==> src/rtl/fifo_rd_pkg.sv <==
// ============================================================================
// Module : fifo_rd_pkg
// Brief  : Shared types and constants for the FIFO stream reader.
// Rev    : 1.0 - initial release
// ============================================================================
`default_nettype none

package fifo_rd_pkg;

  localparam int FIFO_RD_BUF_DEPTH = 2;

  typedef logic [1:0]  occ_t;
  typedef logic [15:0] wcount_t;

endpackage

`default_nettype wire

==> src/rtl/fifo_if.sv <==
// ============================================================================
// Module : fifo_if
// Brief  : Read side of the team synchronous FIFO (pop, empty, data_out).
// Rev    : 1.0 - initial release
// ============================================================================
`default_nettype none

interface fifo_if #(
  parameter int SIZE = 8
);

  logic            rd;
  logic            empty;
  logic [SIZE-1:0] data_out;

  // master pops the FIFO; slave is the FIFO itself
  modport master (output rd, input empty, input data_out);
  modport slave  (input rd, output empty, output data_out);

endinterface

`default_nettype wire

==> src/rtl/fifo_rd_skid_buf.sv <==
// ============================================================================
// Module : fifo_rd_skid_buf
// Brief  : Two-entry circular output buffer with occupancy count.
// Rev    : 1.0 - initial release
// ============================================================================
`default_nettype none

module fifo_rd_skid_buf
  import fifo_rd_pkg::*;
#(
  parameter int SIZE = 8
) (
  input  wire logic            clk,
  input  wire logic            rst,
  input  wire logic            push,
  input  wire logic [SIZE-1:0] push_data,
  input  wire logic            pop,
  output occ_t                 occ,
  output logic      [SIZE-1:0] head_data
);

  logic [SIZE-1:0] r_buf [0:FIFO_RD_BUF_DEPTH-1];
  logic            r_head;
  logic            r_tail;
  occ_t            r_occ;

  // Single-bit pointers wrap 1 -> 0 naturally for a depth of two
  always_ff @(posedge clk or posedge rst) begin
    if (rst) begin
      r_buf[0] <= '0;
      r_buf[1] <= '0;
      r_head   <= 1'b0;
      r_tail   <= 1'b0;
      r_occ    <= '0;
    end else begin
      if (push) begin
        r_buf[r_tail] <= push_data;
        r_tail        <= ~r_tail;
      end
      if (pop) begin
        r_head <= ~r_head;
      end
      r_occ <= r_occ + occ_t'(push) - occ_t'(pop);
    end
  end

  assign occ       = r_occ;
  assign head_data = r_buf[r_head];

endmodule

`default_nettype wire

==> src/rtl/fifo_stream_reader.sv <==
// ============================================================================
// Module : fifo_stream_reader
// Brief  : Pops the FIFO read port and re-presents words on a valid/ready
//          stream at full throughput. FIFO_RD_CNT_EN adds a delivered-word
//          counter on port word_count.
// Rev    : 1.0 - initial release
// ============================================================================
`default_nettype none

module fifo_stream_reader
  import fifo_rd_pkg::*;
#(
  parameter int SIZE      = 8,
  parameter int BUF_DEPTH = 2
) (
  input  wire logic            clk,
  input  wire logic            rst,
  input  wire logic            en,
  fifo_if.master               fifo,
  output logic      [SIZE-1:0] m_data,
  output logic                 m_valid,
  input  wire logic            m_ready
`ifdef FIFO_RD_CNT_EN
  ,
  output wcount_t              word_count
`endif
);

  generate
    if (BUF_DEPTH != FIFO_RD_BUF_DEPTH) begin : g_bad_depth
      $error("fifo_stream_reader: BUF_DEPTH must be 2");
    end
  endgenerate

  logic       r_inflight;
  occ_t       w_occ;
  logic       w_pop_out;
  logic [2:0] w_credit;
  logic       w_rd;

  assign w_pop_out = m_valid && m_ready;

  // Slots committed after this edge; pop_out implies occ >= 1, so no underflow
  assign w_credit = {1'b0, w_occ} + {2'b0, r_inflight} - {2'b0, w_pop_out};
  assign w_rd     = !rst && en && !fifo.empty && (w_credit < 3'd2);
  assign fifo.rd  = w_rd;

  always_ff @(posedge clk or posedge rst) begin
    if (rst) begin
      r_inflight <= 1'b0;
    end else begin
      r_inflight <= w_rd;
    end
  end

  fifo_rd_skid_buf #(
    .SIZE (SIZE)
  ) u_buf (
    .clk       (clk),
    .rst       (rst),
    .push      (r_inflight),
    .push_data (fifo.data_out),
    .pop       (w_pop_out),
    .occ       (w_occ),
    .head_data (m_data)
  );

  assign m_valid = (w_occ != 2'd0);

`ifdef FIFO_RD_CNT_EN
  wcount_t r_word_count;

  always_ff @(posedge clk or posedge rst) begin
    if (rst) begin
      r_word_count <= '0;
    end else if (w_pop_out) begin
      r_word_count <= r_word_count + 16'd1;
    end
  end

  assign word_count = r_word_count;
`endif

endmodule

`default_nettype wire

==> src/flat_wrapper.sv <==
// flat-port wrapper written by rule: the top's interface ports become plain ports
module fifo_stream_reader_flat import fifo_rd_pkg::*;
#(
  parameter int SIZE      = 8,
  parameter int BUF_DEPTH = 2
)
  (clk, rst, en, m_data, m_valid, m_ready, fifo_rd, fifo_empty, fifo_data_out);
  fifo_if #(.SIZE(SIZE)) fifo_i ();
  input  wire logic clk;
  input  wire logic rst;
  input  wire logic en;
  output logic      [SIZE-1:0] m_data;
  output logic m_valid;
  input  wire logic m_ready;
  output wire logic [$bits(fifo_i.rd)-1:0] fifo_rd;
  input wire logic [$bits(fifo_i.empty)-1:0] fifo_empty;
  input wire logic [$bits(fifo_i.data_out)-1:0] fifo_data_out;
  assign fifo_rd = fifo_i.rd;
  assign fifo_i.empty = fifo_empty;
  assign fifo_i.data_out = fifo_data_out;
  fifo_stream_reader #(.SIZE(SIZE), .BUF_DEPTH(BUF_DEPTH)) u_core (.clk(clk), .rst(rst), .en(en), .fifo(fifo_i), .m_data(m_data), .m_valid(m_valid), .m_ready(m_ready));
endmodule
==> config.mk <==
export PLATFORM = asap7
export DESIGN_NAME = fifo_stream_reader_flat
export DESIGN_NICKNAME = d
export VERILOG_FILES = /design/src/rtl/fifo_rd_pkg.sv /design/src/rtl/fifo_if.sv /design/src/rtl/fifo_rd_skid_buf.sv /design/src/rtl/fifo_stream_reader.sv /design/src/flat_wrapper.sv
export SDC_FILE = /design/constraint.sdc
export NUM_CORES = 1
export LEC_CHECK = 0
export BUFFER_PORTS_ARGS = -buffer_cell BUFx4_ASAP7_75t_R
export CORE_MARGIN = 1.2
export CORE_UTILIZATION = 48
export CORNER = WC
export DETAILED_ROUTE_END_ITERATION = 8
export PLACE_DENSITY = 0.76
export SLEW_MARGIN = 0
export SYNTH_ARGS = -nofsm -noshare
export SYNTH_HDL_FRONTEND = slang
export SYNTH_SLANG_ARGS = --single-unit
==> constraint.sdc <==
# times in ps, capacitances in fF
create_clock -name clk -period 420 [get_ports clk]
set_input_delay 21 -clock clk [delete_from_list [all_inputs] [get_ports clk]]
set_output_delay 21 -clock clk [all_outputs]
set_load 2 [all_outputs]
# == After elaboration in Yosys (flattened, before gate mapping) ==
# Index checks and enable logic that the tools add are counted.
# totals
register_bits,21
output_inout_bits,10
# classes
add_sub_neg,4
magnitude_cmp,4
mux,6
bitwise_logic,4
reduce_logical,8
# op_table
op,n
8-bit two-way mux,4
16-bit bitwise mux,1
8-bit demux with 1-bit select,1
1-bit logical AND,5
2-bit >= comparator (second input constant),2
1-bit NOT with 2-bit output,2
2-bit by 1-bit adder with 3-bit output,1
3-bit by 2-bit < comparator with 1-bit output (second input constant),1
3-bit by 1-bit subtractor with 3-bit output,1
2-bit by 1-bit adder with 2-bit output,1
1-bit logical NOT,2
2-bit by 1-bit < comparator with 1-bit output (second input constant),1
1-bit NOT,2
2-bit nonzero test,1
2-bit by 1-bit subtractor with 2-bit output,1

# == Depth between registers and ports, before layout ==
# Gate-level depths: netlist of the first run.
# logic_depth
ltp_word,6
depth_mapped,5
mapped_depth_nobuf,3

# == Modules after synthesis ==
# From an unflattened synthesis of the first run, not the netlist that was laid out.
# hier_totals
cells_unflattened,113
area_unflattened_um2,16.680
# by_module_without_submodules
mod,n_inst,cells_per_inst,area_each_um2,seq_area_each_um2
fifo_rd_skid_buf,1,99,15.222,7.582
fifo_stream_reader,1,14,1.458,0.379

# == Worst setup path after synthesis of the first run ==
# OpenSTA, ideal clock, no wires.
# synth_timing
path_kind,register -> register
startpoint,register u_core.u_buf.r_tail
endpoint,register u_core.u_buf.r_buf[4] in the netlist's numbering
setup_ps,34.0
arrival_ps,255.0
required_time_ps,386.0
setup_slack_ps,131.0
stages_incl_launch_ff,6
period_less_slack_ps,289.0
cell_sequence,DFFASRHQNx1 OR2x2 BUFx6f BUFx12f NAND2x1 OA21x2
# synth_between
elab_chain_cells,6
word_cells_on_any_way,7
cone_classes,2 x order compare; 3 x mux; 1 x bitwise; 1 x reduce/logical
# synth_lines
item,line_no,rtl
"start, declared",fifo_rd_skid_buf.sv:24,logic r_tail;
"start signal, assigned",fifo_rd_skid_buf.sv:38,r_tail <= ~r_tail;
1-bit NOT with 2-bit output (implied by the code) (*),fifo_rd_skid_buf.sv:37,r_buf[r_tail] <= push_data;
2-bit >= comparator (implied by the code) / 2-bit by 1-bit < comparator with 1-bit output (equally long branches),fifo_rd_skid_buf.sv:37,
1-bit logical AND (implied by the code),fifo_rd_skid_buf.sv:37,
8-bit two-way mux (implied by the code),fifo_rd_skid_buf.sv:37,
8-bit demux with 1-bit select (*),fifo_rd_skid_buf.sv:37,
16-bit bitwise mux (*),fifo_rd_skid_buf.sv:37,
"end signal, assigned by index",fifo_rd_skid_buf.sv:37,
"end, declared",fifo_rd_skid_buf.sv:22,logic [SIZE-1:0] r_buf [0:FIFO_RD_BUF_DEPTH-1];
# Mark *: on every way between the ends. The rest lies on a longest branch, timed or not.
# A chain may end at the register's enable or synchronous reset.

# == Worst setup path in the final report of the first run ==
# layout_timing
startpoint,register u_core.u_buf.r_head
endpoint,output m_data[2]
# layout_between
elab_chain_cells,4
# layout_lines
item,line_no,rtl
"start, declared",fifo_rd_skid_buf.sv:23,logic r_head;
"start signal, assigned",fifo_rd_skid_buf.sv:41,r_head <= ~r_head;
1-bit NOT with 2-bit output (implied by the code),fifo_rd_skid_buf.sv:48,assign head_data = r_buf[r_head];
8-bit two-way mux (implied by the code) (3 in series),fifo_rd_skid_buf.sv:48,
"end, declared",flat_wrapper.sv:12,output logic [SIZE-1:0] m_data;
# Every way passes these cells. The select of a mux whose other input is x is not followed.

==> results of run 1 <==
[layer usage]
metal | vias up | global-route usage (%) | wire, microns
M7 | - | 0 | 0
M6 | 0 | 0 | 0
M5 | 0 | 1.874 | 11
M4 | 11 | 1.647 | 24
M3 | 61 | 9.967 | 124
M2 | 556 | 11.48 | 101
M1 | 433 | - | -
[tightest hold or removal path, stage by stage]
cell	delay [ps]
BUFx4	28
OR3x1	21
BUFx2	24
NOR2x1	14
[sequential cells by signal, indices dropped and copies added (netlist names)]
signal	flops
u_core.u_buf.r_head	1
u_core.r_inflight	1
u_core.u_buf.r_buf	16
u_core.u_buf.occ	2
u_core.u_buf.r_tail	1
[layout make-up]
type | instances | area [sq um] | share of cell area, %
Clock buffer | 4 | 0.2916 | 1.411
Sequential cell | 21 | 7.961 | 38.53
Timing Repair Buffer | 34 | 3.120 | 15.10
Inverter | 20 | 0.8748 | 4.234
Tie cell | 21 | 0.9185 | 4.446
Multi-Input combinational cell | 65 | 6.328 | 30.63
Tap cell | 40 | 1.166 | 5.646
[logic make-up (layout without fill, tap and decap cells)]
| family | after synthesis | count (layout) | share of synthesized area [%] |
|---|---|---|---|
| xor+xnor | 3 | 3 | 3.033 |
| other cells | 1 | 21 | 0.2757 |
| flops | 21 | 21 | 50.18 |
| simple gates | 34 | 34 | 18.84 |
| buf+inv | 25 | 58 | 9.651 |
| compound gates | 28 | 28 | 18.01 |
[cell usage after synthesis]
library cell  instances
OA21x2               26
DFFASRHQNx1          21
INVx1                20
NAND2x1              18
OR3x1                 9
AND2x2                3
BUFx3                 2
OR2x2                 2
XNOR2x2               2
AO21x1                1
AOI21x1               1
BUFx12f               1
BUFx2                 1
BUFx6f                1
NOR2x1                1
OR4x1                 1
TIEHIx1               1
XOR2x2                1
[worst paths after layout]
kind                                            start                      to  slack (ps)
worst min register to register  u_core.u_buf.r_buf[0]   u_core.u_buf.r_buf[0]         102
worst max register to register      u_core.r_inflight   u_core.u_buf.r_buf[0]         120
worst min-delay path                              rst       u_core.r_inflight          11
min in group asynchronous                         rst  u_core.u_buf.r_buf[14]          28
max in group asynchronous                         rst     u_core.u_buf.occ[0]         336
worst max-delay path              u_core.u_buf.r_head               m_data[2]          17
[report_power, final]
group          switching (mW)  leakage (nW)  total (mW)  internal, mW
sequential             0.0177          54.0      0.0943        0.0765
clock                  0.0132          3.77      0.0207       0.00756
combinational          0.0412           134       0.106        0.0651
total                  0.0720           192       0.221         0.149
[stage by stage]
| step | hold slack, ps | total power [mW] | setup slack [ps] |
|---|---|---|---|
| floorplan | 35.84 | 0.1726 | 131.0 |
| global placement | 68.96 | 0.2008 | 105.5 |
| detailed placement | 70.27 | 0.2021 | 101.6 |
| CTS | 8.162 | 0.2234 | 16.73 |
| global route | 9.638 | 0.2317 | 1.268 |
| finish | 10.58 | 0.2214 | 17.32 |
[timing repair]
action,in CTS,in global routing
setup buffers,0,0
hold buffers,10,0
gates resized for setup,0,0
endpoints found under the hold margin,9,0
==> results_tabular.tex, run 1 <==
\begin{tabular}{lr}
\hline
Metric & Value \\
\hline
\multicolumn{2}{l}{\textbf{Run status}} \\
Run status & finished, final reports clean \\
\multicolumn{2}{l}{\textbf{Critical path}} \\
Cell with the largest stage delay on the worst path & DFFASRHQNx1 \\
Maximum single-stage delay on the critical path & 144 ps \\
Crit path DAT & 382 ps \\
Maximum fanout count along the critical path & 10 \\
Logic depth of the worst setup path including buffers & 4 \\
Cell depth of the worst flop-to-flop path & 3 \\
Crit path capture type & primary output \\
Crit path max-delay family & flip-flops \\
Launching element type of the critical path & flip-flop \\
Worst setup path category & reg2out \\
Count of buffering cells on the critical path with inverters included & 2 \\
Worst EP required & 399 ps \\
Worst-path cell chain & BUFx2 > NAND2x1 > OA21x2 > BUFx4 \\
\multicolumn{2}{l}{\textbf{Timing}} \\
Final Hold Viols & 0 \\
Final Critical Period & 402.7 ps \\
Final critical-path share of the clock period & 95.88\% \\
Total negative setup slack & 0 ps \\
Final Skew & 4.963 ps \\
Final setup fails & 0 \\
Pins Over Slew Limit & 0 \\
Fmax & 2.483 GHz \\
Slew HR & 15.43\% \\
Slew at the pin with the worst max-slew slack & 270.6 ps \\
Unrepaired setup endpoints after global routing & no \\
\multicolumn{2}{l}{\textbf{Die}} \\
Standard-cell rows & 20 \\
Height of the die & 8.148 microns \\
IO Pins & 23 \\
Die W & 8.148 microns \\
Starting density of the core & 51.81\% \\
Core footprint & 30.62 sq um \\
Area of the die & 66.39 sq um \\
\multicolumn{2}{l}{\textbf{Logic synthesis}} \\
Seq cells post-synth & 21 \\
Number of unique standard cell types used by synthesis & 18 \\
Syn Area/Cell & 0.1416 sq um \\
Ranking of synthesized cells by area & DFFASRHQNx1, OA21x2, NAND2x1 \\
Area share of the largest cell type after synthesis & 50.18\% \\
Synthesis warning total & 1 \\
Post-synthesis instance area & 15.86 sq um \\
Post-synthesis cell count & 112 \\
Cell type with the largest total area after synthesis & DFFASRHQNx1 \\
Register area share after synthesis & 50.18\% \\
\multicolumn{2}{l}{\textbf{Finish}} \\
Area added between synthesis and finish & 30.24\% \\
Most frequent cells in the layout & OA21x2, BUFx4, DFFASRHQNx1, TIEHIx1, INVx1 \\
Fill cells & 178 \\
Finished layout cell area & 20.66 sq um \\
Final Instance Count excl. Fillers & 205 \\
Layout Nets & 179 \\
Fraction of final layout cells with drive strength greater than 1 & 43.64\% \\
Post-Route Utilization & 67.48\% \\
Most common cell after layout, fill and taps aside & OA21x2 \\
N\_diodes & 0 \\
\multicolumn{2}{l}{\textbf{Global route}} \\
Pin count of the biggest net entering global routing & 22 \\
Congestion Overflow GR & 0 \\
Via count of the first global-routing pass & 1,056 \\
Total GRT Usage & 5.098\% \\
Wire length of the first global-routing pass & 450 microns \\
\multicolumn{2}{l}{\textbf{Clock tree}} \\
CTS HTree Levels & 1 \\
Source-to-sink clock delay at the later pin of the worst-skew pair & 67 ps \\
TritonCTS buffer count & 3 \\
CTS tree & done \\
Clk slew on worst S/H paths & 54 ps \\
Maximum root-to-sink buffer count & 2 \\
Number of sinks driven by the clock tree & 21 \\
Root buffer cell & BUFx2 \\
\multicolumn{2}{l}{\textbf{Routing}} \\
Routed Wire Length & 262 microns \\
Post-DR vias/cell & 5.176 \\
Routed length per placed instance & 1.278 microns \\
Post-route DRC & 0 \\
Post-route ant nets & 0 \\
Vias & 1,061 \\
Drt first pass iters & 2 \\
Number of DRC markers in iteration 0 & 20 \\
\multicolumn{2}{l}{\textbf{Placed design}} \\
Cell area reported after detailed placement & 19.64 sq um \\
HPWL after DPL & 198.8 microns \\
IO Port Bufs & 22 \\
Global placer's final weighted congestion & 0.4542 \\
Placed Instances & 191 \\
\multicolumn{2}{l}{\textbf{Worst hold path}} \\
Number of instances on the worst hold path & 4 \\
HP Class & in2reg \\
\multicolumn{2}{l}{\textbf{Pwr}} \\
VDD IR max & 0.006945 V \\
Lkg Pwr & 191.6 nW \\
Pwr dens & 10,720 nW/um\^{}2 \\
\multicolumn{2}{l}{\textbf{Job}} \\
Number of max-cap violations & 0 \\
\hline
\end{tabular}
(Power assumes the default switching activity.)
==> run 2: changes to the inputs <==
--- a/config.mk
+++ b/config.mk
@@ -5,12 +5,12 @@
 export SDC_FILE = /design/constraint.sdc
 export NUM_CORES = 1
 export LEC_CHECK = 0
-export BUFFER_PORTS_ARGS = -buffer_cell BUFx4_ASAP7_75t_R
+export BUFFER_PORTS_ARGS = -buffer_cell BUFx2_ASAP7_75t_R
 export CORE_MARGIN = 1.2
 export CORE_UTILIZATION = 48
 export CORNER = WC
 export DETAILED_ROUTE_END_ITERATION = 8
-export PLACE_DENSITY = 0.76
+export PLACE_DENSITY = 0.78
 export SLEW_MARGIN = 0
 export SYNTH_ARGS = -nofsm -noshare
 export SYNTH_HDL_FRONTEND = slang
==> constraint.sdc (replaced) <==
# times in ps, capacitances in fF
create_clock -name clk -period 332 [get_ports clk]
set_input_delay 16.6 -clock clk [delete_from_list [all_inputs] [get_ports clk]]
set_output_delay 16.6 -clock clk [all_outputs]
set_load 2 [all_outputs]
==> run 2 against run 1 <==
  * The flow now finishes with violations (negative setup slack)
  * Utilization rose by 1.9 points
  * Via count increased by 9.0%
  * Total power increased by 30%
  * Final area grew 2.8%
  * Sequential power grew 24%
  * Hold slack lost 6.5 ps
  * Clock skew decreased by 0.71 ps
  * Final cell count is 6.3% higher
  * Critical path depth unchanged
==> results_tabular.tex, run 2 (synthesis results as in run 1) <==
\begin{tabular}{lr}
\hline
Metric & Value \\
\hline
\multicolumn{2}{l}{\textbf{Run status}} \\
Run status & complete, but fails checks \\
Failing checks & negative setup slack \\
\multicolumn{2}{l}{\textbf{Timing}} \\
Unrepaired setup endpoints after global routing & yes \\
Slew at the pin with the worst max-slew slack & 277.0 ps \\
Final critical-path share of the clock period & 101.2\% \\
Final Skew & 4.258 ps \\
Fmax & 2.977 GHz \\
Final Hold Viols & 0 \\
Final setup slack of the worst path & -3.891 ps \\
Pins Over Slew Limit & 0 \\
Hold Worst Slack & 4.112 ps \\
Slew HR & 13.44\% \\
Total negative setup slack & -11.25 ps \\
Final Critical Period & 335.9 ps \\
Final setup fails & 6 \\
\multicolumn{2}{l}{\textbf{Finish}} \\
Flip-flop count of the largest register, all copies and words added & 16 \\
Layout Nets & 192 \\
Area of the multi-input gates & 6.357 sq um \\
Storage cell area & 7.961 sq um \\
Largest reg by FF count & u\_core.u\_buf.r\_buf \\
Finished layout cell area & 21.24 sq um \\
Most common cell after layout, fill and taps aside & BUFx2 \\
Fill cells & 163 \\
Fraction of final layout cells with drive strength greater than 1 & 47.75\% \\
Most frequent cells in the layout & BUFx2, OA21x2, DFFASRHQNx1, TIEHIx1, INVx1 \\
Area added between synthesis and finish & 33.92\% \\
Post-Route Utilization & 69.38\% \\
N\_diodes & 0 \\
\multicolumn{2}{l}{\textbf{Routing}} \\
Post-route ant nets & 0 \\
Routed length on M3 & 153 microns \\
Number of DRC markers in iteration 0 & 46 \\
Post-route DRC & 0 \\
Vias & 1,156 \\
Routed length per placed instance & 1.376 microns \\
Routed Wire Length & 300 microns \\
Post-DR vias/cell & 5.303 \\
M4 wire len & 27 microns \\
DRT M2 WL & 103 microns \\
Drt first pass iters & 2 \\
\multicolumn{2}{l}{\textbf{Die}} \\
Starting density of the core & 51.81\% \\
Core footprint & 30.62 sq um \\
Die W & 8.148 microns \\
Area of the die & 66.39 sq um \\
IO Pins & 23 \\
Height of the die & 8.148 microns \\
Standard-cell rows & 20 \\
\multicolumn{2}{l}{\textbf{Job}} \\
Number of max-cap violations & 0 \\
\multicolumn{2}{l}{\textbf{Critical path}} \\
Launching element type of the critical path & flip-flop \\
Worst setup path category & reg2out \\
Worst-path cell chain & AO21x1 > AOI21x1 > NOR2x1 > BUFx3 \\
Maximum single-stage delay on the critical path & 118 ps \\
Maximum fanout count along the critical path & 4 \\
Cell with the largest stage delay on the worst path & DFFASRHQNx1 \\
Worst EP required & 315 ps \\
Crit path DAT & 319 ps \\
Crit path capture type & primary output \\
\multicolumn{2}{l}{\textbf{Global route}} \\
Wire length of the first global-routing pass & 493 microns \\
Pin count of the biggest net entering global routing & 22 \\
Via count of the first global-routing pass & 1,188 \\
Total GRT Usage & 5.672\% \\
Congestion Overflow GR & 0 \\
\multicolumn{2}{l}{\textbf{Pwr}} \\
VDD IR max & 0.008457 V \\
Pwr dens & 13,560 nW/um\^{}2 \\
Lkg Pwr & 197.2 nW \\
\multicolumn{2}{l}{\textbf{Placed design}} \\
Cell area reported after detailed placement & 19.07 sq um \\
IO Port Bufs & 22 \\
HPWL after DPL & 204.3 microns \\
Global placer's final weighted congestion & 0.4634 \\
Worst Setup Slack post-DPL & 38.47 ps \\
\multicolumn{2}{l}{\textbf{Clock tree}} \\
Root buffer cell & BUFx2 \\
CTS HTree Levels & 1 \\
Clk slew on worst S/H paths & 54 ps \\
Number of sinks driven by the clock tree & 21 \\
CTS tree & done \\
Source-to-sink clock delay at the later pin of the worst-skew pair & 69 ps \\
TritonCTS buffer count & 3 \\
Maximum root-to-sink buffer count & 2 \\
\multicolumn{2}{l}{\textbf{Worst hold path}} \\
HP Class & in2reg \\
\hline
\end{tabular}
-- run 2: changes by cell type in the layout (fill, tap and decap cells not counted), sizes merged --
| cell | change |
|---|---|
| BUF | +13 |
-- run 2: timing repair --
| action | 4_1_cts | 5_1_grt |
|---|---|---|
| resized for setup | 1 | 3 |
| pin swaps | 1 | 0 |
| setup buffers | 5 | 1 |
| endpoints found under the hold margin | 8 | 4 |
| hold buffers | 13 | 4 |
| endpoints found under the setup margin | 8 | 11 |
-- run 2: per-stage QoR --
stage,std cells,power [mW]
4_1_cts,213,0.2849
2_1_floorplan,132,0.2183
5_1_grt,218,0.3004
6_report,218,0.2881
3_5_place_dp,191,0.2470
3_3_place_gp,191,0.2442
-- run 2: metal layers --
metal	up-vias	track usage (%)	share of wire, %
M1	459	-	-
M2	624	11.28	34
M3	61	11.78	51
M4	12	1.708	9.0
M5	0	2.936	5.0
M6	0	0	0
M7	-	0	0
-- run 2: critical path: cells and delay by family, from the launching register on --
family,cells,cell delay [ps]
AOI/OAI and AO/OA,2,72
and+or+nand+nor,1,26
buffers and inverters,1,33
DFF,1,118
-- run 2: worst paths after layout --
check	start	to	slack, ps	depth (start not counted)
worst max-delay path	u_core.u_buf.occ[1]	fifo_rd	-4	4
worst min-delay path	rst	u_core.r_inflight	4	4
worst max register to register	u_core.r_inflight	u_core.u_buf.r_buf[4]	12	4
worst min register to register	u_core.u_buf.r_buf[1]	u_core.u_buf.r_buf[1]	103	2
max in group asynchronous	rst	u_core.u_buf.r_buf[1]	261	2
min in group asynchronous	rst	u_core.u_buf.r_buf[13]	12	2
-- run 2: cell type report --
class / instances / share of cell area [%]
inverters: 20 / 4.118
repair buffers: 47 / 16.68
well taps: 40 / 5.491
tie cells: 21 / 4.324
multi-input cells: 65 / 29.92
clock buffers: 4 / 1.990
flip-flops and latches: 21 / 37.47
-- run 2: power by group --
group / total, mW / internal (mW) / switching (mW)
combinational: 0.136 / 0.0779 / 0.0579
sequential: 0.117 / 0.0968 / 0.0200
clock: 0.0352 / 0.0172 / 0.0180
